<file path="src/rtl/rvga_mem_arbiter.sv">
// rvga_mem_arbiter: merges imem (read-only) and dmem (read/write) onto one shared single-port memory, one transaction outstanding.
// Latency: request seen in IDLE in cycle N -> mem_v_o in N+1; response pulse one cycle after mem_rvalid_i.
// Backpressure: mem_ready_i=0 holds mem_v_o/addr/we/wdata stable; each core channel holds its request until its own resp pulse.
//
// Ports:
//   clk_i, rst_i (async, active-low)
//   imem_v_i/imem_addr_i -> imem_data_o/imem_resp_v_o                      fetch channel
//   dmem_r_v_i/dmem_w_v_i/dmem_addr_i/dmem_data_i -> dmem_data_o/dmem_resp_v_o  data channel
//   mem_v_o/mem_we_o/mem_addr_o/mem_wdata_o, mem_ready_i, mem_rdata_i/mem_rvalid_i  shared memory
module rvga_mem_arbiter #(
    parameter int ADDR_W = 32,
    parameter int DATA_W = 32
) (
    input  logic              clk_i,
    input  logic              rst_i,
    input  logic              imem_v_i,
    input  logic [ADDR_W-1:0] imem_addr_i,
    output logic [DATA_W-1:0] imem_data_o,
    output logic              imem_resp_v_o,
    input  logic              dmem_r_v_i,
    input  logic              dmem_w_v_i,
    input  logic [ADDR_W-1:0] dmem_addr_i,
    input  logic [DATA_W-1:0] dmem_data_i,
    output logic [DATA_W-1:0] dmem_data_o,
    output logic              dmem_resp_v_o,
    output logic              mem_v_o,
    output logic              mem_we_o,
    output logic [ADDR_W-1:0] mem_addr_o,
    output logic [DATA_W-1:0] mem_wdata_o,
    input  logic              mem_ready_i,
    input  logic [DATA_W-1:0] mem_rdata_i,
    input  logic              mem_rvalid_i
);

    typedef enum logic [1:0] {ST_IDLE, ST_REQ, ST_WAIT} state_t;
    typedef enum logic {CH_I, CH_D} chan_t;

    state_t            state_q, state_d;
    chan_t             owner_q, last_grant_q, grant_ch;
    logic              grant, done;
    logic              pend_i, pend_d;
    logic [ADDR_W-1:0] addr_q;
    logic              we_q;
    logic [DATA_W-1:0] wdata_q;
    logic [DATA_W-1:0] idata_q, ddata_q;
    logic              iresp_q, dresp_q;

    assign pend_i = imem_v_i;
    // A simultaneous read+write strobe is treated as a write (we follows dmem_w_v_i).
    assign pend_d = dmem_r_v_i | dmem_w_v_i;

    always_ff @(posedge clk_i or negedge rst_i) begin
        if (!rst_i) state_q <= ST_IDLE;
        else        state_q <= state_d;
    end

    always_comb begin
        state_d  = state_q;
        grant    = 1'b0;
        grant_ch = CH_I;
        done     = 1'b0;
        case (state_q)
            ST_IDLE: begin
                // While a response pulse is on the outputs the core has not yet had a
                // chance to retire its request, so hold off granting for that cycle.
                if (!iresp_q && !dresp_q && (pend_i || pend_d)) begin
                    grant = 1'b1;
                    if (pend_i && pend_d) grant_ch = (last_grant_q == CH_I) ? CH_D : CH_I;
                    else                  grant_ch = pend_i ? CH_I : CH_D;
                    state_d = ST_REQ;
                end
            end
            ST_REQ: begin
                if (mem_ready_i) begin
                    // Zero-wait memory answers in the acceptance cycle itself.
                    if (mem_rvalid_i) begin
                        done    = 1'b1;
                        state_d = ST_IDLE;
                    end else begin
                        state_d = ST_WAIT;
                    end
                end
            end
            ST_WAIT: begin
                if (mem_rvalid_i) begin
                    done    = 1'b1;
                    state_d = ST_IDLE;
                end
            end
            default: state_d = ST_IDLE;
        endcase
    end

    always_ff @(posedge clk_i or negedge rst_i) begin
        if (!rst_i) begin
            owner_q      <= CH_I;
            last_grant_q <= CH_D;
            addr_q       <= '0;
            we_q         <= 1'b0;
            wdata_q      <= '0;
            idata_q      <= '0;
            ddata_q      <= '0;
            iresp_q      <= 1'b0;
            dresp_q      <= 1'b0;
        end else begin
            iresp_q <= done && (owner_q == CH_I);
            dresp_q <= done && (owner_q == CH_D);
            if (grant) begin
                owner_q      <= grant_ch;
                last_grant_q <= grant_ch;
                if (grant_ch == CH_D) begin
                    addr_q  <= dmem_addr_i;
                    we_q    <= dmem_w_v_i;
                    wdata_q <= dmem_data_i;
                end else begin
                    addr_q  <= imem_addr_i;
                    we_q    <= 1'b0;
                    wdata_q <= '0;
                end
            end
            if (done && (owner_q == CH_I))          idata_q <= mem_rdata_i;
            // Write acks carry no data; keep the last read word visible.
            if (done && (owner_q == CH_D) && !we_q) ddata_q <= mem_rdata_i;
        end
    end

    assign mem_v_o       = (state_q == ST_REQ);
    assign mem_we_o      = we_q;
    assign mem_addr_o    = addr_q;
    assign mem_wdata_o   = wdata_q;
    assign imem_data_o   = idata_q;
    assign dmem_data_o   = ddata_q;
    assign imem_resp_v_o = iresp_q;
    assign dmem_resp_v_o = dresp_q;

endmodule

</file>
<file path="config.mk">
export PLATFORM = asap7
export DESIGN_NAME = rvga_mem_arbiter
export DESIGN_NICKNAME = d
export VERILOG_FILES = /design/src/rtl/rvga_mem_arbiter.sv
export SDC_FILE = /design/constraint.sdc
export NUM_CORES = 1
export LEC_CHECK = 0
export ABC_CLOCK_PERIOD_IN_PS = 1060
export BUFFER_PORTS_ARGS = -buffer_cell BUFx2_ASAP7_75t_R
export CELL_PAD_IN_SITES_DETAIL_PLACEMENT = 0
export CELL_PAD_IN_SITES_GLOBAL_PLACEMENT = 1
export CORE_ASPECT_RATIO = 1.1
export CORE_MARGIN = 1.5
export CORE_UTILIZATION = 38
export CORNER = WC
export CTS_BUF_LIST = BUFx2_ASAP7_75t_R BUFx4_ASAP7_75t_R BUFx8_ASAP7_75t_R
export CTS_CLUSTER_DIAMETER = 15
export DETAILED_ROUTE_END_ITERATION = 7
export PLACE_DENSITY_LB_ADDON = 0.1
export SLEW_MARGIN = 25
export SYNTH_ARGS = -nofsm -noshare
export SYNTH_HDL_FRONTEND = slang
export SYNTH_SLANG_ARGS = --single-unit
</file>
<file path="constraint.sdc">
# times in ps, capacitances in fF
create_clock -name clk_i -period 1060 [get_ports clk_i]
set_input_delay 265 -clock clk_i [delete_from_list [all_inputs] [get_ports clk_i]]
set_output_delay 265 -clock clk_i [all_outputs]
set_load 0.5 [all_outputs]
</file>
**Yosys cells after proc, flatten, opt, wreduce, memory -nomap -nowiden**

Cells that the tools add are included.

- Flip-flop bits (word level): 135
- Input port bits: 135
- Output and inout port bits: 132
- Word-level logic and storage cells: 47

- Eq/ne operators: 5
- Mux-type cells: 18
- Bitwise gates (word level): 2
- Reductions and logical operators: 12

Operator list:

| kind | count |
|---|---|
| two-way mux 32 bit | 2 |
| two-way mux 1 bit | 10 |
| two-way mux 2 bit | 4 |
| logical AND 1 bit | 6 |
| case mux 2 bit (3 select lines) | 1 |
| != test 2 bit, second input constant | 2 |
| zero test 1 bit | 3 |
| AND reduction 3 bit | 1 |
| equality test 2 x 1 -> 1 bit, second input constant | 1 |
| equality test 2 bit, second input constant | 1 |
| zero test 2 bit | 1 |
| != test 2 x 1 -> 1 bit, second input constant | 1 |
| case mux 1 bit (2 select lines) | 1 |
| logical OR 1 bit | 1 |
| NOT 1 bit | 1 |
| bitwise OR 1 bit | 1 |

**Longest topological paths before layout**

Gate-level depths: netlist of run 1.

- Depth after elaboration: 6
- Gate-level depth with buffers: 7

**Worst setup path before layout of run 1**

Ideal clock, no wire load.

- Kind: input -> register
- Start: in dmem_r_v_i
- End: reg wdata_q[13] (netlist: mem_wdata_o[13])
- Arrival: 476.7 ps
- Data required time: 1026.0 ps
- Setup slack: 549.2 ps
- Stages on the path: 5
- Buffers on the path: 2
- Cell sequence: OR3x1 -> NAND2x2 -> BUFx3 -> BUFx2 -> AO21x2

- Cells in the longest elaborated chain, start to end: 6
- Elaborated cells between the ends (all ways): 10
- Those cells by class: mux (6); bitwise (1); reduce/logical (3)

RTL lines:

| what | line | source |
|---|---|---|
| start, declared | 20 | `input logic dmem_r_v_i,` |
| bitwise OR 1 bit (*) | 50 | `assign pend_d = dmem_r_v_i \| dmem_w_v_i;` |
| logical AND 1 bit or logical OR 1 bit (tied branches) | 68, 66 |  |
| two-way mux 1 bit or logical AND 1 bit (tied branches) | 68, 66 |  |
| two-way mux 1 bit | 66 | `if (!iresp_q && !dresp_q && (pend_i \|\| pend_d)) begin` |
| two-way mux 1 bit | 62 | `case (state_q)` |
| two-way mux 32 bit | 111 | `if (grant_ch == CH_D) begin` |
| end signal, assigned | 114 | `wdata_q <= dmem_data_i;` |
| end, declared | 44 | `logic [DATA_W-1:0] wdata_q;` |

Every way passes the cells marked *; elsewhere a longest branch is shown, timed or not.
A chain may end at the register's enable or synchronous reset.

**Worst setup path after layout of run 1**

- Start: in imem_v_i
- End: reg addr_q[4] (netlist: mem_addr_o[4])

- Cells in the longest elaborated chain, start to end: 5
- Elaborated cells between the ends (all ways): 10
- Those cells by class: mux (7); reduce/logical (3)

RTL lines:

| what | line | source |
|---|---|---|
| start, declared | 16 | `input logic imem_v_i,` |
| two-way mux 1 bit (tied with other cells) | 69 | `else grant_ch = pend_i ? CH_I : CH_D;` |
| two-way mux 1 bit or logical AND 1 bit (tied branches) | 68, 66 |  |
| two-way mux 1 bit | 66 |  |
| two-way mux 1 bit | 62 |  |
| two-way mux 32 bit | 111 |  |
| end signal, assigned | 112 | `addr_q <= dmem_addr_i;` |
| end signal, assigned | 116 | `addr_q <= imem_addr_i;` |
| end, declared | 42 | `logic [ADDR_W-1:0] addr_q;` |

Parallel ways exist; a longest one is shown, timed or not.

==> results of run 1 <==
## stage by stage
stage	hold slack [ps]	utilization, %	worst slack (ps)
floorplan	85.8	-	549
global placement	91.1	47.9	291
detailed placement	90.2	48.1	290
CTS	91.3	49.7	411
global route	95.8	49.9	393
finish	90.7	49.9	401
## cells by family (layout without fill, tap and decap cells)
logic type             Yosys count  in the layout  share of synthesized area [%]
buffers and inverters          189            448                           11.1
flip-flops                     135            135                           49.5
other                            1            135                         0.0423
AND/OR/NAND/NOR                 77             77                           6.73
AO/OA/AOI/OAI                  234            234                           32.6
## metal layers
layer	GRT usage, %	vias to the layer above	wire length, microns
M7	0	-	0
M5	3.54	0	175
M2	17.2	3954	959
M4	5.74	164	346
M3	14.3	436	1120
M1	-	2757	-
M6	0	0	0
## state kept, by name (all words and copies together) (netlist names)
name and flops:
dmem_data_o 32, dmem_resp_v_o 1, imem_data_o 32, imem_resp_v_o 1, last_grant_q 1, mem_addr_o 32, mem_wdata_o 32, mem_we_o 1
owner_q 1, state_q 2
## worst max-delay path, delay by kind of cell
family / cells / cell delay, ps
AND/OR/NAND/NOR: 2 / 178
AO/OA/AOI/OAI: 2 / 92
buffers and inverters: 2 / 181
## cell usage after synthesis
library cell	n	share of area, %
AOI21x1	5	0.56
BUFx6f	8	1.1
INVx2	2	0.11
DFFASRHQNx1	135	50
AND4x2	1	0.11
AND2x2	32	2.7
AO21x1	13	1.1
AO21x2	20	2.0
OR3x1	3	0.25
AND2x4	1	0.14
INVx1	132	5.6
BUFx2	26	1.8
BUFx3	17	1.4
NAND2x2	2	0.28
OA21x2	98	9.7
NAND2x1	2	0.17
BUFx12f	4	1.0
AOI211x1	1	0.17
AO221x1	32	4.5
TIEHIx1	1	0.042
AND4x1	1	0.099
AND3x1	33	2.8
AO211x2	64	14
NOR2x1	2	0.17
OAI21x1	1	0.11
## power groups by stage
stage / clock (uW) / combinational (uW) / sequential, uW
after floorplan: 0 / 204 / 225
after global placement: 0 / 282 / 226
after detailed placement: 0 / 284 / 226
after CTS: 102 / 285 / 224
after global routing: 106 / 300 / 226
final: 100 / 281 / 224
## worst min path at each step
stage	endpoint	slack, ps
6_report	last_grant_q	91
5_1_grt	last_grant_q	96
4_1_cts	last_grant_q	91
3_5_place_dp	last_grant_q	90
3_3_place_gp	last_grant_q	91
2_1_floorplan	last_grant_q	86
## layout make-up
type                            instances  share of cell area, %
Tie cell                              135                   4.44
Tap cell                              126                   2.76
Timing Repair Buffer                  282                   16.0
Clock buffer                           21                   2.63
Clock inverter                         11                  0.669
Sequential cell                       135                   38.5
Inverter                              134                   4.43
Multi-Input combinational cell        311                   30.5
==> results.cfg, run 1 <==
[pwr]
power_frac_seq_pct = 37.0
sw_frac_of_total_pct = 32.5
combPwrFrac_pct = 46.4
intPower_uw = 407
totalPowerFinal_uw = 605
clockPowerShare_pct = 16.5
ir_drop_mv = 2.01
cellLeakagePower_uw = 1.22
power_density_nw_per_um2 = 4550
p_sw_uw = 196

[clocking]
clk_pin_slew_ps = 24
cts-root-buf = BUFx4
postCtsSetupBuffers = 0
cts_tree = done
hold_buffers = 0
cts_sinks = 135
cts_max_level = 4
clk_latency_ps = 115
cts_resized = 0
cts_max_path_buffers = 2
cts_made_buffers = 17

[layout]
areaGrowthSynthToFinish_pct = 28.7
multi_input_area_sq_um = 40.6
final_common_cell = BUFx2
finalInstanceArea_sq_um = 133
final_cells = 1155
layout-drive-gt1-share_pct = 51.9
fillers = 1485
diodes = 0
layout_common_cells = 273 x BUFx2, 135 x DFFASRHQNx1, 135 x TIEHIx1, 132 x INVx1, 98 x OA21x2
fin_nets = 1151
seq_area_sq_um = 51.2

[floorplan]
placementRows = 63
core_sq_um = 266
io_pins = 267
die_area_sq_um = 380
initial_utilization_pct = 38.8
die_y_microns = 20.3
die_w_microns = 18.7

[setup_path]
r2r_slack_ps = 508
crit_fanout = 35
crit_type = input pin to flip-flop
max_stage_delay_ps = 107
end_kind = flip-flop
crit_arrival_ps = 740
r2r-end = imem_data_o[16]
crit_required_ps = 1141
worst_setup_path_endpoint = mem_addr_o[4]
cp_slowest_cell = BUFx3
critPathLaunchType = input pin
cp_cell_sequence = BUFx2 > OR3x1 > NAND2x2 > BUFx3 > AO221x1 > OA21x2
r2r-start = state_q[0]
reg2reg_depth = 5
crit_start = imem_v_i

[drt]
drt_iter0_markers = 199
avgRoutedWirePerCell_microns = 2.25
wl_mm = 2.60
vias = 7311
post_drt_via_cell_ratio = 6.33
drt.antenna.violating_nets = 0
firstDrtPassIters = 4
drc_errors = 0

[sta]
rsz0062_at_grt = no
fin_tns_setup_ps = 0
slew_violations = 0
relSlewSlack_pct = 34.2
setup_viol = 0
skew_ps = 6.38
fmax_mhz = 1520
layout_min_cycle_time_ps = 659
worst_pin_slew_ps = 210
final.period_utilization_pct = 62.1
finalHoldViolations = 0

[synth]
seq_area_frac_synth_pct = 49.5
postSynthAreaPerCell_sq_um = 0.162
ys_types = 25
ys_warn_count = 1
ys_ff_latch = 135
syn_area_sq_um = 103
netlist_instances = 636

[grt]
grt_pass1_vias = 6823
grt_usage_pct = 8.18
grt_max_degree = 66
overflow = 0
grt_pass1_wl_mm = 3.87

[place]
dpl.hpwl_mm = 1.88
dp.cells = 1121
place_area_sq_um = 128
place.gp.congestion = 0.555
io_buffers = 266

[worst_hold_path]
min_from = last_grant_q
hold-path-cell-count = 1
hp-class = flip-flop to flip-flop

[status]
status = finished, final reports clean

[flow_run]
max_cap_viol_count = 0
Power figures use the tool's default switching activity.
==> run 2: changes to the inputs <==
Settings changed: ABC_CLOCK_PERIOD_IN_PS 1060 to 570.
Clock period 1060 ps to 570 ps, I/O delays scaled along.
==> results.cfg, run 2 (synthesis results as in run 1) <==
[status]
status = finished, final reports clean

[grt]
grt_usage_pct = 8.28
grt_max_degree = 66
grt_pass1_wl_mm = 3.90
grt_pass1_vias = 7127
overflow = 0

[layout]
fin_nets = 1155
areaGrowthSynthToFinish_pct = 28.6
final_common_cell = BUFx2
layout_common_cells = 274 x BUFx2, 135 x DFFASRHQNx1, 135 x TIEHIx1, 132 x INVx1, 98 x OA21x2
finalInstanceArea_sq_um = 133
layout-drive-gt1-share_pct = 52.1
diodes = 0

[sta]
layout_min_cycle_time_ps = 462
fmax_mhz = 2160
final.period_utilization_pct = 81.1
fin_tns_setup_ps = 0
slew_violations = 0
relSlewSlack_pct = 30.8
finalHoldViolations = 0
setup_viol = 0
worst_pin_slew_ps = 221
rsz0062_at_grt = no
skew_ps = 7.20

[setup_path]
cp_cell_sequence = AND4x2 > AND2x4 > AND3x1 > AO21x1
end_kind = flip-flop
reg2reg_depth = 4
crit_type = flip-flop to flip-flop
crit_required_ps = 653
crit_start = state_q[0]
critPathLaunchType = flip-flop
crit_arrival_ps = 546
r2r-start = state_q[0]
crit_fanout = 65
max_stage_delay_ps = 128
cp_slowest_cell = DFFASRHQNx1

[clocking]
postCtsSetupBuffers = 0
cts_made_buffers = 17
clk_latency_ps = 116
cts_resized = 0
cts-root-buf = BUFx4
cts_max_level = 4
cts_sinks = 135
cts_tree = done
hold_buffers = 0
cts_max_path_buffers = 2
clk_pin_slew_ps = 25

[place]
place_area_sq_um = 129
io_buffers = 266
place.gp.congestion = 0.550
dpl.hpwl_mm = 1.92

[pwr]
ir_drop_mv = 3.41
cellLeakagePower_uw = 1.21
power_density_nw_per_um2 = 8410

[drt]
vias = 7402
wl_mm = 2.60
drt_iter0_markers = 218
m4_wirelength_microns = 358
drt.antenna.violating_nets = 0
drc_errors = 0
wl_m3_mm = 1.12
post_drt_via_cell_ratio = 6.39
avgRoutedWirePerCell_microns = 2.25
firstDrtPassIters = 4
m2_length_microns = 953

[flow_run]
max_cap_viol_count = 0

[floorplan]
die_w_microns = 18.7
die_area_sq_um = 380
io_pins = 267
die_y_microns = 20.3
core_sq_um = 266
placementRows = 63
initial_utilization_pct = 38.8

[worst_hold_path]
hp-class = input pin to asynchronous set/reset pin
==> run 2: changes by cell type in the layout (fill, tap and decap cells not counted) <==
cell	change
INVx5	-1
INVx3	+2
BUFx3	+3
BUFx10	-1
BUFx6f	+3
BUFx8	-1
BUFx2	+1
BUFx12f	-2
==> run 2: routing by layer <==
| metal | global-route usage, % | up-vias | share of wire, % |
|---|---|---|---|
| M7 | 0 | - | 0 |
| M6 | 0 | 0 | 0 |
| M5 | 3.46 | 2 | 6.6 |
| M4 | 6.03 | 166 | 14 |
| M3 | 14.8 | 454 | 43 |
| M2 | 17.0 | 4015 | 37 |
| M1 | - | 2765 | - |
==> run 2: worst paths after layout <==
check / end / slack (ps)
worst max-delay path: mem_wdata_o[24] / 108
min in group clk_i: state_q[1] / 42
worst min-delay path: imem_data_o[10] / 40
worst max register to register: mem_wdata_o[24] / 108
max in group asynchronous: mem_wdata_o[22] / 371
worst min register to register: last_grant_q / 91
==> run 2: cell type report <==
class | count | area [sq um]
sequential | 135 | 51.2
inverter | 134 | 5.89
tie | 135 | 5.90
multi-input combinational | 311 | 40.6
clock inverter | 12 | 0.933
timing repair buffer | 286 | 21.4
tap | 126 | 3.67
fill | 1483 | 134
clock buffer | 20 | 3.32
==> run 2: worst max-delay path: cells and delay by family, from the launching register on <==
kind / cells / cell delay (ps)
AOI/OAI and AO/OA: 1 / 28
DFF: 1 / 128
and+or+nand+nor: 3 / 240
==> run 2: power by group <==
part | leakage (uW) | total (uW) | internal [uW] | switching (uW)
registers | 0.336 | 416 | 383 | 33.3
clock network | 0.0761 | 181 | 94.3 | 86.4
logic | 0.796 | 521 | 275 | 245
==> run 2: through the flow <==
step / power (uW) / cells / utilization, % / setup slack, ps / hold WS [ps]
floorplan: 797 / 770 / - / 182 / 85.8
global placement: 949 / 1127 / 48.3 / 71.6 / 92.2
detailed placement: 951 / 1127 / 48.3 / 65.6 / 90.9
CTS: 1130 / 1159 / 49.9 / 102 / 36.3
global route: 1170 / 1159 / 49.9 / 87.1 / 29.9
finish: 1120 / 1159 / 49.9 / 108 / 39.5
==> run 3: changes to the inputs <==
Settings changed: ABC_CLOCK_PERIOD_IN_PS 570 to 420.
Clock period 570 ps to 420 ps, I/O delays scaled along.
==> results.cfg, run 3 (synthesis results as in run 1) <==
[grt]
grt_pass1_vias = 6957
overflow = 0
grt_usage_pct = 8.18
grt_pass1_wl_mm = 3.86
grt_max_degree = 43

[pwr]
ir_drop_mv = 5.17
totalPowerFinal_uw = 1540
power_density_nw_per_um2 = 11400
clockPowerShare_pct = 15.6
sw_frac_of_total_pct = 32.5
power_frac_seq_pct = 36.6
p_sw_uw = 500
combPwrFrac_pct = 47.9
intPower_uw = 1040
cellLeakagePower_uw = 1.25

[layout]
final_common_cell = BUFx2
fin_nets = 1175
diodes = 0
areaGrowthSynthToFinish_pct = 30.7
final_cells = 1179
layout-drive-gt1-share_pct = 53.0
layout_common_cells = 281 x BUFx2, 135 x DFFASRHQNx1, 135 x TIEHIx1, 132 x INVx1, 98 x OA21x2

[clocking]
cts_max_path_buffers = 2
cts_max_level = 4
clk_pin_slew_ps = 25
cts-root-buf = BUFx4
cts_tree = done
cts_made_buffers = 17
cts_sinks = 135
clk_latency_ps = 117

[place]
dpl.hpwl_mm = 1.97
place.gp.congestion = 0.545
dp.cells = 1142
pre_cts_slack_ps = 19.0
io_buffers = 266

[drt]
drt.antenna.violating_nets = 0
vias = 7483
avgRoutedWirePerCell_microns = 2.19
post_drt_via_cell_ratio = 6.35
drc_errors = 0
firstDrtPassIters = 4
drt_iter0_markers = 192
wl_mm = 2.58

[setup_path]
crit_type = flip-flop to output port
cp_cell_sequence = BUFx3 > NOR2x1 > BUFx3
crit_fanout = 3
crit_required_ps = 315
cpMostUsedCell = BUFx3
cp_slowest_cell = DFFASRHQNx1
max_stage_delay_ps = 98
critPathLaunchType = flip-flop
crit_family = flip-flops
path_buf_inv = 2
crit_arrival_ps = 303
end_kind = output port

[floorplan]
io_pins = 267
initial_utilization_pct = 38.8
die_area_sq_um = 380
die_w_microns = 18.7
die_y_microns = 20.3
core_sq_um = 266
placementRows = 63

[worst_hold_path]
hp-class = input pin to asynchronous set/reset pin

[flow_run]
max_cap_viol_count = 0

[sta]
hold_ws_ps = 21.4
relSlewSlack_pct = 44.9
finalHoldViolations = 0
fmax_mhz = 2450
skew_ps = 7.99
worst_pin_slew_ps = 176
final.period_utilization_pct = 97.1
slew_violations = 0
worst_slack_ps = 12.2
rsz0062_at_grt = yes
layout_min_cycle_time_ps = 408
setup_viol = 0

[status]
status = finished, final reports clean
run 3: per-stage QoR:
stage	instance area (sq um)	TNS, ps	utilization, %
after CTS	135	0	50.6
after floorplan	109	0	-
after global placement	130	0	49.0
final	135	0	50.7
after global routing	135	-3.99	50.7
after detailed placement	130	0	49.0
run 3: final cells by class:
type / instances / area [sq um]
Tap cell: 126 / 3.67
Inverter: 134 / 5.89
Multi-Input combinational cell: 311 / 40.6
Fill cell: 1446 / 131
Sequential cell: 135 / 51.2
Timing Repair Buffer: 306 / 23.6
Clock inverter: 13 / 0.977
Tie cell: 135 / 5.90
Clock buffer: 19 / 3.15
run 3: final timing paths:
kind / start / to / slack (ps) / depth (start not counted)
max: state_q[0] / mem_v_o / 12 / 3
min in group clk_i: mem_rvalid_i / state_q[1] / 26 / 3
min reg2reg: last_grant_q / last_grant_q / 92 / 1
max in group asynchronous: rst_i / dmem_data_o[23] / 254 / 3
min: rst_i / dmem_data_o[7] / 21 / 2
max reg2reg: state_q[0] / mem_wdata_o[23] / 22 / 6
run 3: routing by layer:
metal	vias up	global-route usage [%]	wire length (microns)	share of wire, %
M7	-	0	0	0
M1	2805	-	-	-
M4	165	5.40	327	13
M6	0	0	0	0
M3	452	14.3	1110	43
M2	4059	17.2	957	37
M5	2	3.94	190	7.4
run 3: power by group through the flow:
stage	combinational [uW]	clock, uW	sequential [uW]
6_report	736	240	562
5_1_grt	786	255	569
4_1_cts	749	244	563
3_5_place_dp	744	0	571
3_3_place_gp	743	0	569
2_1_floorplan	515	0	567
run 3: repair_timing:
item                                   in CTS  in global routing
endpoints found under the hold margin       1                  9
setup buffers                               2                  1
hold buffers                                1                  1
cloned                                      0                  0
pin swaps                                   0                  1
setup endpoints to repair                   1                  2
resized for setup                           0                  3
